File: src/rtl/sequenciador_pc.sv
// Multicycle PC sequencer: fetches through a req/ack handshake, waits for the
// datapath, then issues exactly one registered PC update per instruction.
module sequenciador_pc #(
  parameter int TIMEOUT_CYCLES = 16
) (
  input  logic        clk,
  input  logic        rst,
  input  logic        start,
  output logic        imem_req,
  input  logic        imem_ack,
  input  logic [31:0] instr,
  input  logic        exec_done,
  input  logic        alu_zero,
  output logic [31:0] ir,
  output logic        ir_valid,
  output logic [4:0]  reg_sel,
  output logic [2:0]  pc_control,
  output logic [25:0] jump_address,
  output logic [15:0] branch_offset,
  output logic [31:0] retired,
  output logic        halted,
  output logic        fault
);

  typedef enum logic [2:0] {
    S_IDLE, S_FETCH, S_DECODE, S_EXEC, S_UPDATE, S_HALTED, S_FAULT
  } state_t;

  localparam logic [5:0] OP_RTYPE = 6'b000000;
  localparam logic [5:0] OP_J     = 6'b000010;
  localparam logic [5:0] OP_JAL   = 6'b000011;
  localparam logic [5:0] OP_BEQ   = 6'b000100;
  localparam logic [5:0] OP_BNE   = 6'b000101;
  localparam logic [5:0] OP_HALT  = 6'b111111;
  localparam logic [5:0] FN_JR    = 6'b001000;
  localparam logic [7:0] WAIT_LAST = 8'(TIMEOUT_CYCLES - 1);

  state_t      state_q, state_d;
  logic [7:0]  wait_cnt_q, wait_cnt_d;
  logic [31:0] ir_q, ir_d;
  logic [31:0] retired_q, retired_d;
  logic [25:0] jump_address_q, jump_address_d;
  logic [15:0] branch_offset_q, branch_offset_d;
  logic [4:0]  reg_sel_q, reg_sel_d;
  logic [2:0]  pc_control_q, pc_control_d;
  logic        imem_req_q, imem_req_d;
  logic        ir_valid_q, ir_valid_d;
  logic        halted_q, halted_d;
  logic        fault_q, fault_d;

  logic [5:0]  opcode;
  logic [5:0]  funct;
  logic        branch_taken;

  assign opcode = ir_q[31:26];
  assign funct  = ir_q[5:0];
  // alu_zero is consumed on the edge that leaves EXEC, so the registered
  // update fields already carry the latched zero flag into UPDATE.
  assign branch_taken = ((opcode == OP_BEQ) && alu_zero) ||
                        ((opcode == OP_BNE) && !alu_zero);

  always_comb begin
    state_d         = state_q;
    wait_cnt_d      = 8'd0;
    ir_d            = ir_q;
    retired_d       = retired_q;
    jump_address_d  = jump_address_q;
    branch_offset_d = branch_offset_q;
    reg_sel_d       = reg_sel_q;
    pc_control_d    = 3'b000;

    case (state_q)
      S_IDLE: begin
        if (start) state_d = S_FETCH;
      end
      S_FETCH: begin
        if (imem_ack) begin
          ir_d    = instr;
          state_d = S_DECODE;
        end else if (wait_cnt_q == WAIT_LAST) begin
          state_d = S_FAULT;
        end else begin
          wait_cnt_d = wait_cnt_q + 8'd1;
        end
      end
      S_DECODE: begin
        state_d = (opcode == OP_HALT) ? S_HALTED : S_EXEC;
      end
      S_EXEC: begin
        if (exec_done) begin
          state_d = S_UPDATE;
          if ((opcode == OP_J) || (opcode == OP_JAL)) begin
            pc_control_d   = 3'b001;
            jump_address_d = ir_q[25:0];
          end else if ((opcode == OP_RTYPE) && (funct == FN_JR)) begin
            pc_control_d = 3'b010;
            reg_sel_d    = ir_q[25:21];
          end else if (branch_taken) begin
            pc_control_d    = 3'b011;
            branch_offset_d = ir_q[15:0] + 16'd1;
          end else begin
            pc_control_d    = 3'b011;
            branch_offset_d = 16'd1;
          end
        end
      end
      S_UPDATE: begin
        retired_d = retired_q + 32'd1;
        state_d   = start ? S_FETCH : S_IDLE;
      end
      S_HALTED: state_d = S_HALTED;
      S_FAULT:  state_d = S_FAULT;
      default:  state_d = S_IDLE;
    endcase

    imem_req_d = (state_d == S_FETCH);
    ir_valid_d = (state_d == S_DECODE);
    halted_d   = (state_d == S_HALTED);
    fault_d    = (state_d == S_FAULT);
  end

  always_ff @(posedge clk) begin
    if (!rst) begin
      state_q         <= S_IDLE;
      wait_cnt_q      <= 8'd0;
      ir_q            <= 32'd0;
      retired_q       <= 32'd0;
      jump_address_q  <= 26'd0;
      branch_offset_q <= 16'd0;
      reg_sel_q       <= 5'd0;
      pc_control_q    <= 3'b000;
      imem_req_q      <= 1'b0;
      ir_valid_q      <= 1'b0;
      halted_q        <= 1'b0;
      fault_q         <= 1'b0;
    end else begin
      state_q         <= state_d;
      wait_cnt_q      <= wait_cnt_d;
      ir_q            <= ir_d;
      retired_q       <= retired_d;
      jump_address_q  <= jump_address_d;
      branch_offset_q <= branch_offset_d;
      reg_sel_q       <= reg_sel_d;
      pc_control_q    <= pc_control_d;
      imem_req_q      <= imem_req_d;
      ir_valid_q      <= ir_valid_d;
      halted_q        <= halted_d;
      fault_q         <= fault_d;
    end
  end

  assign imem_req      = imem_req_q;
  assign ir            = ir_q;
  assign ir_valid      = ir_valid_q;
  assign reg_sel       = reg_sel_q;
  assign pc_control    = pc_control_q;
  assign jump_address  = jump_address_q;
  assign branch_offset = branch_offset_q;
  assign retired       = retired_q;
  assign halted        = halted_q;
  assign fault         = fault_q;

endmodule

File: config.mk
export PLATFORM = ihp-sg13g2
export DESIGN_NAME = sequenciador_pc
export DESIGN_NICKNAME = d
export VERILOG_FILES = /design/src/rtl/sequenciador_pc.sv
export SDC_FILE = /design/constraint.sdc
export NUM_CORES = 1
export LEC_CHECK = 0
export BUFFER_PORTS_ARGS = -buffer_cell sg13g2_buf_2
export CAP_MARGIN = 20
export CORE_ASPECT_RATIO = 0.75
export CORE_MARGIN = 20
export CORE_UTILIZATION = 60
export CTS_BUF_LIST = sg13g2_buf_8
export CTS_CLUSTER_SIZE = 6
export DETAILED_ROUTE_END_ITERATION = 10
export PLACE_DENSITY = 0.89
export SLEW_MARGIN = 20
export SYNTH_ARGS = -nofsm -noshare
export SYNTH_HDL_FRONTEND = slang
export SYNTH_SLANG_ARGS = --single-unit
File: constraint.sdc
create_clock -name clk -period 2.9 [get_ports clk]
set_input_delay 0.87 -clock clk [delete_from_list [all_inputs] [get_ports clk]]
set_output_delay 0.87 -clock clk [all_outputs]
set_load 0.01 [all_outputs]
== Word-level counts from Yosys, hierarchy flattened ==
Index checks and enable logic that the tools add are counted.

* Register bits after elaboration: 129
* Latch bits: 0
* RAM bits: 0
* Bits in read-only memories: 0
* Output and inout bits: 118
* Word-level logic and storage cells: 64
* Memories: 0

* Add/sub/neg operators: 3
* Multipliers: 0
* Div/mod/pow operators: 0
* Magnitude comparators: 0
* Equal/unequal tests: 17
* Shifts and indexed selects: 0
* Mux-type cells: 10
* Bitwise logic cells: 6
* Reductions and logical operators: 15

{| class="wikitable"
|+ Operator list
! cell !! count
|-
| adder 32 x 1 -> 32 bit (second input constant) || 1
|-
| case mux 3 bit (7 select lines) || 1
|-
| adder 16 x 1 -> 16 bit (second input constant) || 1
|-
| two-way mux 16 bit || 1
|-
| equality test 3 bit (second input constant) || 5
|-
| two-way mux 3 bit || 5
|-
| equality test 6 x 2 -> 1 bit (second input constant) || 2
|-
| equality test 6 x 3 -> 1 bit (second input constant) || 2
|-
| equality test 3 x 2 -> 1 bit (second input constant) || 3
|-
| adder 8 x 1 -> 8 bit (second input constant) || 1
|-
| equality test 8 x 4 -> 1 bit (second input constant) || 1
|-
| AND reduction 4 bit || 2
|-
| OR reduction 4 bit || 2
|-
| equality test 3 x 1 -> 1 bit (second input constant) || 2
|-
| equality test 6 x 4 -> 1 bit (second input constant) || 1
|-
| equality test 6 bit (second input constant) || 1
|-
| zero test 6 bit || 1
|-
| inverter 1 bit || 6
|-
| AND reduction 3 bit || 2
|-
| logical AND 1 bit || 3
|-
| zero test 3 bit || 1
|-
| two-way mux 1 bit || 3
|-
| logical OR 1 bit || 2
|-
| AND reduction 2 bit || 1
|-
| zero test 1 bit || 1
|}

== Logic depth before layout (Yosys ltp) ==
Gate-level depths: netlist of run 1.

* Word-level depth: 5
* Mapped depth: 9
* Mapped depth without buffers: 5

== Worst setup path after synthesis of run 1 ==
OpenSTA, ideal clock, no wires.

* Path type: input to register
* Start point: input port imem_ack
* End point: register ir_q[4] (netlist: ir[4])
* Library setup time: 0.122 ns
* Arrival time: 1.671 ns
* Data required time: 2.778 ns
* Slack: 1.107 ns
* Stages: 6
* Path buffers: 2
* Cells stage by stage: nor4_1 > a221oi_1 > nand3b_1 > buf_8 > buf_16 > mux2_1

* Word-level cells in the longest chain between the ends: 1

{| class="wikitable"
|+ RTL lines
! what !! line !! text
|-
| from (decl) || 10 || <nowiki>input logic imem_ack,</nowiki>
|-
| AND reduction 2 bit (no line) || -- ||
|-
| to (signal assigned) || 139 || <nowiki>ir_q <= ir_d;</nowiki>
|-
| to (decl) || 40 || <nowiki>logic [31:0] ir_q, ir_d;</nowiki>
|}

No other way between the ends.
A chain may end at the register's enable or synchronous reset.

==> flow_summary.yaml, run 1 <==
finish:
  final_area_um2: 15000
  syn2layout_area_growth_pct: 27.7
  stdcell_count: 993
  fillers: 753
  multi_input_area_um2: 4820
  post-route-util_pct: 79.6
  insertedDiodeCount: 0
  drive_above_1_share_pct: 21.1
  layout_commonest_cell: "buf_2"
  nets: 1033
  seq_area_um2: 6270
  layout_common_cells: "buf_2 (157), dfrbpq_1 (128), tiehi (128)"
sta:
  fmax_ghz: 0.494
  post-route-worst-setup-slack_ps: 875
  max_slew_margin_pct: 79.3
  hold_viol: 0
  drv_slew: 0
  setup_viol: 0
  fin_crit_ps: 2030
  hold_ws_ps: 287
  min_period_over_period_pct: 69.8
  drv_fanout: 1
  rsz0062_at_grt: "false"
  fin_tns_setup_ps: 0
  finalClockSkew_ps: 5.19
  worst_slew_pin_slew_ps: 518
yosys:
  synth_area_um2: 11800
  synth-seq-cells: 128
  yosysWarnings: 1
  synthTopCellsByArea: "dfrbpq_1 (53%), mux2_1 (6.5%), and2_1 (6.1%)"
  synthFlopType: "dfrbpq_1"
  synth_top_area_cell: "dfrbpq_1"
  ys_seq_area_share_pct: 53.2
  synth.distinct_cells: 32
  synth_top_area_share_pct: 53.2
  synth_area_per_cell_um2: 17.7
  synthCells: 665
global_route:
  grt_overflow: 0
  antenna_found_initial: 0
  grt_pass1_wl_um: 38700
  grt_pass1_vias: 5590
  grt_start_max_net_pins: 17
  grt_use_total_pct: 10.3
critical_path:
  max_stage_delay_ps: 510
  slowest_stage: "nand3b_1"
  reg2reg_slack_ps: 980
  cp-start-kind: "input pin"
  worstReg2RegStart: "wait_cnt_q[0]"
  required_ps: 3080
  cp_top_family: "simple AND/OR/NAND/NOR gates"
  path_cells: "buf_2, inv_1, a221oi_1, nand3b_1, buf_2, mux2_1"
  cp_common_cell: "buf_2"
  worstPathArrival_ps: 2200
  ff2ff_path_depth: 6
  critPathMaxFanout: 8
  cp_num_buf_inv: 3
  crit_path_end_kind: "flop"
  crit_type: "input pin to flop"
  reg2reg_to: "ir[19]"
cts:
  cts.sinks: 128
  clkTransAtPathRegs_ps: 20
  cts_tree: "done"
  max-clock-path-buffers: 3
  cts_resized: 0
  insertion_delay_ps: 300
  post-cts-setup-buffer-count: 0
  clockRootBuffer: "buf_8"
  htreeDepth: 5
  cts_made_buffers: 49
  holdBufCountCts: 0
placed_design:
  io_buffers: 154
  dp_cells: 944
  dpl_cell_area_um2: 13900
  gp_congestion: 0.581
  dpl.hpwl_um: 19100
  dp_slack_ps: 592
die:
  coreArea_um2: 18900
  ios: 156
  die_h_um: 161
  fp.dieW_um: 202
  rows: 31
  n_tap_cell: 0
  start_util_pct: 62.3
  die_area_um2: 32600
routing:
  antenna_left: 0
  routedWlPerCell_um: 25.0
  drcViolationCount: 0
  wirelength_um: 24800
  drtPass1Iterations: 4
  num_vias: 5429
  vias_per_cell: 5.47
  drtIter0Drc: 306
hold_path:
  hold-path-cell-count: 2
  hold_end: "branch_offset[0]"
  min_path_type: "flop to flop"
  hold_path_startpoint: "branch_offset[0]"
power:
  ir_worst_vdd_mv: 3.13
  p_leak_nw: 347
  power.density_nw_per_um2: 299
  power.total_mw: 4.50
run:
  maxCapViolations: 0
status:
  violations: "fanout limit"
  status: "complete, but fails checks"
-- layout make-up --
| cell class | count | share of cell area [%] |
|---|---|---|
| tie | 129 | 6.22 |
| multi-input combinational | 464 | 32.0 |
| sequential | 128 | 41.7 |
| timing repair buffer | 201 | 11.6 |
| clock buffer | 49 | 7.68 |
| inverter | 22 | 0.796 |
-- flip-flops by register name, summed over array words and instances, names as in the netlist --
signal and cells:
imem_req 1, ir_valid 1, state_q 3, wait_cnt_q 8
halted 1, pc_control 2, reg_sel 5, branch_offset 16
fault 1, jump_address 26, ir 32, retired 32
-- worst max-delay path by stage --
stage	startpoint	to	slack, ps	cells after the start
after global routing	exec_done	ir[16]	790	6
final	exec_done	ir[19]	870	6
after floorplan	imem_ack	ir[4]	1110	6
after CTS	exec_done	ir[19]	900	6
after detailed placement	exec_done	ir[19]	590	6
after global placement	imem_ack	ir[20]	620	6
-- worst min-delay path, stage by stage, from the launching register on --
cell	delay (ps)
dfrbpq_1	170
a21oi_1	40
nor3_1	40
-- layer usage --
layer / wire length [µm] / share of wire (%) / GRT usage [%] / up-vias
Metal5: 13 / 0.052 / 0 / -
Metal4: 582 / 2.3 / 0.0275 / 2
Metal2: 13100 / 53 / 25.9 / 2441
Metal1: - / - / - / 2841
Metal3: 11100 / 45 / 16.3 / 145
-- synthesized netlist by cell type (9+ instances only) --
cell type,instances
a21o_1,19
a21oi_1,39
and2_1,79
buf_1,29
buf_2,10
dfrbpq_1,128
inv_1,22
mux2_1,42
nand2_1,54
nand3_1,18
nand4_1,16
nor2_1,69
nor2b_1,9
nor3_1,13
o21ai_1,36
xnor2_1,22
xor2_1,18
-- logic make-up after synthesis --
family | Yosys count | synth area share, %
compound gates | 99 | 8.35
other cells | 2 | 0.123
simple gates | 283 | 21.1
xor+xnor | 40 | 4.93
flops | 128 | 53.2
mux | 42 | 6.47
buf+inv | 71 | 5.75
-- power by group --
part           total (mW)  internal, mW  switching (mW)
combinational       0.220        0.0978           0.122
clock                1.81          1.23           0.577
sequential           2.47          2.44          0.0287
Note: power is estimated with default switching activity, not from simulation.
==> run 2, diff against run 1 <==
Settings changed: ABC_AREA set to 1, CORE_UTILIZATION 60 to 49, PLACE_DENSITY 0.89 to 0.79.
Clock period 2.9 ns to 1.8 ns, I/O delays scaled along.
==> run 2 against run 1 <==
Synthesized cell count rose by 0.45%. Area after synthesis fell by 10%. Critical path depth increased by 7. Highest routed layer is now Metal4. The run still ends with fanout limit unresolved. Worst hold slack lost 19 ps. Final area fell by 4.5%. First-iteration DRC count decreased by 26%. Via count fell by 1.9%. Combinational power up 75%. Die area is 7.5% higher. Clock skew is 0.53 ps higher. Utilization is 9.3 points lower. Register-to-register slack worse by 880 ps.
==> flow_summary.yaml, run 2 <==
sta:
  drv_fanout: 1
  hold_viol: 0
  worst_slew_pin_slew_ps: 304
  drv_slew: 0
  fmax_ghz: 0.590
  max_slew_margin_pct: 87.9
  setup_viol: 0
  min_period_over_period_pct: 94.2
  fin_crit_ps: 1700
  post-route-worst-setup-slack_ps: 104
  finalClockSkew_ps: 5.72
  hold_ws_ps: 268
run:
  maxCapViolations: 0
routing:
  wirelength_um: 24300
  num_vias: 5328
  highest_layer: "Metal4"
  wl_metal3_um: 11400
  antenna_left: 0
  drcViolationCount: 0
  wl_metal4_um: 517
  routedWlPerCell_um: 23.4
  vias_per_cell: 5.14
  wl_metal2_um: 12400
  drtIter0Drc: 225
  drtPass1Iterations: 4
critical_path:
  cp_num_buf_inv: 3
  cp-start-kind: "flop"
  cp_top_family: "simple AND/OR/NAND/NOR gates"
  max_stage_delay_ps: 210
  crit_type: "flop to flop"
  crit_path_end_kind: "flop"
  cp_common_cell: "nor3_2"
  worstPathArrival_ps: 1870
  slowest_stage: "dfrbpq_1"
  ff2ff_path_depth: 13
  path_cells: "nor2_2, nand2_2, nor3_2, nand4_1, buf_2, nor3_2, buf_1, nand4_1, buf_4, nor3_2, nand3_1, nand2_1, nor2b_2"
  worstReg2RegStart: "state_q[1]"
  critPathMaxFanout: 5
  required_ps: 1980
  reg2reg_slack_ps: 100
  reg2reg_to: "retired[27]"
cts:
  cts_made_buffers: 49
  holdBufCountCts: 0
  clkTransAtPathRegs_ps: 20
  cts_tree: "done"
  htreeDepth: 5
  clockRootBuffer: "buf_8"
  cts.sinks: 128
  insertion_delay_ps: 300
  max-clock-path-buffers: 3
placed_design:
  gp_congestion: 0.549
  io_buffers: 154
  dpl.hpwl_um: 19600
  dp_slack_ps: -61.2
yosys:
  synth.distinct_cells: 25
  synth_top_area_share_pct: 59.5
  synth_common_cells: "dfrbpq_1 (128), inv_1 (122), a21oi_1 (89)"
  synth.most_common_cell: "dfrbpq_1"
  synth-seq-cells: 128
  synthTopCellsByArea: "dfrbpq_1 (59%), a21oi_1 (7.7%), inv_1 (6.3%)"
  synthFlopType: "dfrbpq_1"
  synth_comb_area_leader: "simple AND/OR/NAND/NOR gates"
  synth_area_per_cell_um2: 15.8
  synth-compound-area-share_pct: 13.9
  muxShareOfSynthArea_pct: 0
  synth_area_um2: 10500
  synthCells: 668
  yosysWarnings: 1
  synth_top_area_cell: "dfrbpq_1"
  synthSimpleGateAreaFrac_pct: 18.0
  yosys.area_share.xor_xnor_pct: 0.138
  ys_seq_area_share_pct: 59.5
power:
  power.density_nw_per_um2: 510
  ir_worst_vdd_mv: 6.37
  p_leak_nw: 460
  power.total_mw: 7.33
hold_path:
  hold_path_startpoint: "wait_cnt_q[0]"
  min_path_type: "flop to flop"
  hold_end: "wait_cnt_q[0]"
  hold-path-cell-count: 1
die:
  fp.dieW_um: 209
  ios: 156
  die_h_um: 167
  rows: 32
  coreArea_um2: 20400
  die_area_um2: 35000
  n_tap_cell: 0
  start_util_pct: 51.6
global_route:
  grt_overflow: 0
  grt_use_total_pct: 9.34
  grt_pass1_vias: 5598
  grt_pass1_wl_um: 37500
  antenna_found_initial: 0
  grt_start_max_net_pins: 17
finish:
  nets: 1077
  layout_common_cells: "buf_2 (165), dfrbpq_1 (128), tiehi (128)"
  layout_commonest_cell: "buf_2"
  post-route-util_pct: 70.3
  syn2layout_area_growth_pct: 36.3
  drive_above_1_share_pct: 22.3
  insertedDiodeCount: 0
status:
  violations: "fanout limit"
  status: "complete, but fails checks"
-- run 2: cell count changes after synthesis, moves of 7 or more --
| cell | before | now |
|---|---|---|
| inv_1 | 22 | 122 |
| and2_1 | 79 | 4 |
| a21oi_1 | 39 | 89 |
| mux2_1 | 42 | 0 |
| o21ai_1 | 36 | 70 |
| nor3_1 | 13 | 46 |
| xnor2_1 | 22 | 1 |
| a21o_1 | 19 | 0 |
| xor2_1 | 18 | 0 |
| nor2_1 | 69 | 55 |
| buf_2 | 10 | 0 |
| nand2_1 | 54 | 61 |
-- run 2: power by group --
group          switching (mW)  internal (mW)
Sequential             0.0557           3.97
Combinational           0.250          0.136
Clock                   0.927           1.99
Total                    1.23           6.10
-- run 2: repair_timing --
item,CTS,global route
setup buffers,0,6
setup endpoints to repair,0,49
resized for setup,0,14
-- run 2: per-layer routing --
layer   GRT usage, %  up-vias
Metal1             -     2885
Metal5             0        -
Metal2          21.8     2360
Metal4         0.279        0
Metal3          15.9       83
-- run 2: worst max-delay path by stage --
stage,start,endpoint,slack [ps],depth (start not counted)
finish,state_q[1],retired[27],100,13
global route,state_q[1],retired[24],-60,14
CTS,ir[2],branch_offset[15],60,11
detailed placement,exec_done,branch_offset[10],-60,12
global placement,exec_done,branch_offset[12],80,12
floorplan,exec_done,branch_offset[10],150,11
-- run 2: cell families after synthesis --
kind of cell | after synthesis
AND/OR/NAND/NOR | 225
AO/OA/AOI/OAI | 161
XOR/XNOR | 1
flip-flops | 128
buffers and inverters | 151
other | 2
-- run 2: final cells by class --
class	instances	area, µm²
Tie cell	129	936
Inverter	122	668
Clock buffer	49	1160
Fill cell	991	6070
Sequential cell	128	6270
Multi-Input combinational cell	387	3410
Timing Repair Buffer	222	1930
-- run 2: per-stage QoR --
| step | setup TNS [ps] | area (µm²) | instances |
|---|---|---|---|
| 2_1_floorplan | 0 | 11500 | 795 |
| 3_3_place_gp | 0 | 13100 | 982 |
| 3_5_place_dp | -407 | 13100 | 982 |
| 4_1_cts | 0 | 14300 | 1031 |
| 5_1_grt | -132 | 14400 | 1037 |
| 6_report | 0 | 14400 | 1037 |
==> run 3, diff against run 2 <==
Settings changed: CAP_MARGIN 20 to unset, CORE_ASPECT_RATIO 0.75 to 1.1.
==> run 3 against run 2 <==
The flow still finishes with violations (fanout limit). Final area rose by 0.78%. Maximum frequency fell by 1.0%. Via count rose by 2.3%. Utilization barely moved. Sequential share of layout area fell by 0.34 points. Power fell by 0.19%. Clock power barely moved. Clock skew rose by 3.4 ps. Largest cell class unchanged.
==> flow_summary.yaml, run 3 (synthesis results as in run 2) <==
global_route:
  antenna_found_initial: 0
  grt_use_total_pct: 8.84
  grt_start_max_net_pins: 17
  grt_pass1_vias: 5227
  grt_overflow: 0
  grt_pass1_wl_um: 34800
placed_design:
  dp_slack_ps: -27.5
  gp_congestion: 0.542
  dpl.hpwl_um: 18400
  dp_cells: 977
  io_buffers: 154
power:
  clkPwrFrac_pct: 39.6
  ir_worst_vdd_mv: 8.06
  power_frac_seq_pct: 55.0
  power.total_mw: 7.32
  p_leak_nw: 472
  power.density_nw_per_um2: 505
  swShare_pct: 16.5
  p_int_mw: 6.10
  power.switching_mw: 1.21
  comb_power_share_pct: 5.3
hold_path:
  hold-path-cell-count: 1
  hold_end: "wait_cnt_q[0]"
  min_path_type: "flop to flop"
  hold_path_startpoint: "wait_cnt_q[0]"
cts:
  max-clock-path-buffers: 3
  cts_made_buffers: 49
  insertion_delay_ps: 300
  htreeDepth: 5
  cts_tree: "done"
  cts.sinks: 128
  clkTransAtPathRegs_ps: 20
  clockRootBuffer: "buf_8"
die:
  fp.dieW_um: 180
  start_util_pct: 51.2
  die_area_um2: 34900
  n_tap_cell: 0
  coreArea_um2: 20600
  ios: 156
  rows: 39
  die_h_um: 194
finish:
  layout_common_cells: "buf_2 (164), dfrbpq_1 (128), tiehi (128)"
  syn2layout_area_growth_pct: 37.3
  drive_above_1_share_pct: 21.8
  insertedDiodeCount: 0
  nets: 1089
  layout_commonest_cell: "buf_2"
  stdcell_count: 1049
  fillers: 967
sta:
  setup_viol: 0
  drv_fanout: 1
  fin_crit_ps: 1710
  post-route-worst-setup-slack_ps: 86.3
  fmax_ghz: 0.584
  fin_tns_setup_ps: 0
  drv_slew: 0
  min_period_over_period_pct: 95.2
  finalClockSkew_ps: 9.14
  rsz0062_at_grt: "true"
  worst_slew_pin_slew_ps: 257
  hold_viol: 0
  max_slew_margin_pct: 89.8
  hold_ws_ps: 266
routing:
  wl_metal4_um: 705
  num_vias: 5452
  highest_layer: "Metal5"
  routedWlPerCell_um: 22.5
  wl_metal3_um: 10300
  wl_metal2_um: 12600
  wirelength_um: 23600
  vias_per_cell: 5.20
  drtIter0Drc: 299
  drtPass1Iterations: 4
  antenna_left: 0
  drcViolationCount: 0
critical_path:
  reg2reg_to: "branch_offset[8]"
  slowest_stage: "dfrbpq_1"
  crit_type: "flop to flop"
  worstReg2RegStart: "ir[1]"
  path_cells: "nand2_1, nor3_2, nand4_1, buf_2, buf_1, buf_1, buf_1, buf_1, buf_1, buf_1, buf_1, buf_1, nor2_1, inv_1, nand2_1, nand3_1, a21oi_1"
  crit_path_end_kind: "flop"
  reg2reg_slack_ps: 90
  cp-start-kind: "flop"
  cp_common_cell: "buf_1"
  worstPathArrival_ps: 1880
  max_stage_delay_ps: 170
  ff2ff_path_depth: 17
  critPathMaxFanout: 4
  required_ps: 1970
status:
  violations: "fanout limit"
  status: "complete, but fails checks"
run:
  maxCapViolations: 0
-- run 3: how the worst max path moves through the flow --
stage	from	slack, ps	cells past startpoint	to
floorplan	exec_done	150	11	branch_offset[10]
CTS	wait_cnt_q[0]	60	14	ir[9]
global placement	exec_done	90	12	branch_offset[12]
detailed placement	exec_done	-30	12	branch_offset[14]
global route	ir[1]	-30	17	branch_offset[8]
finish	ir[1]	90	17	branch_offset[8]
-- run 3: cell type report --
cell class	count	area [µm²]	share of cell area, %
inverters	122	664	4.58
flip-flops and latches	128	6270	43.3
clock buffers	49	1160	7.98
multi-input cells	387	3410	23.5
repair buffers	234	2050	14.2
tie cells	129	936	6.46
-- run 3: power groups by stage --
stage	Clock [mW]	Sequential, mW	Combinational, mW
floorplan	0	4.06	0.185
global placement	0	4.05	0.368
detailed placement	0	4.05	0.372
CTS	2.92	4.03	0.376
global route	3.06	4.03	0.433
finish	2.90	4.03	0.389
-- run 3: stage by stage --
step                      util (%)  area [µm²]
after floorplan                  -       11500
after global placement        63.7       13100
after detailed placement      63.7       13100
after CTS                     69.4       14300
after global routing          70.3       14500
final                         70.3       14500
-- run 3: critical path, delay by kind of cell (launching register included) --
| family | cells | cell delay (ps) |
|---|---|---|
| buf+inv | 10 | 740 |
| simple gates | 6 | 590 |
| compound gates | 1 | 70 |
| flops | 1 | 170 |
-- run 3: what timing repair did --
item                       CTS  global route
hold endpoints to repair     0             0
setup endpoints to repair    1            38
hold buffers                 0             0
pin swaps                    1             3
gates resized for setup      0             7
setup buffers                1            22
-- run 3: per-layer routing --
metal	vias to the layer above	global-route usage, %
Metal4	5	0.260
Metal3	123	13.9
Metal1	2921	-
Metal2	2403	22.1
Metal5	-	0
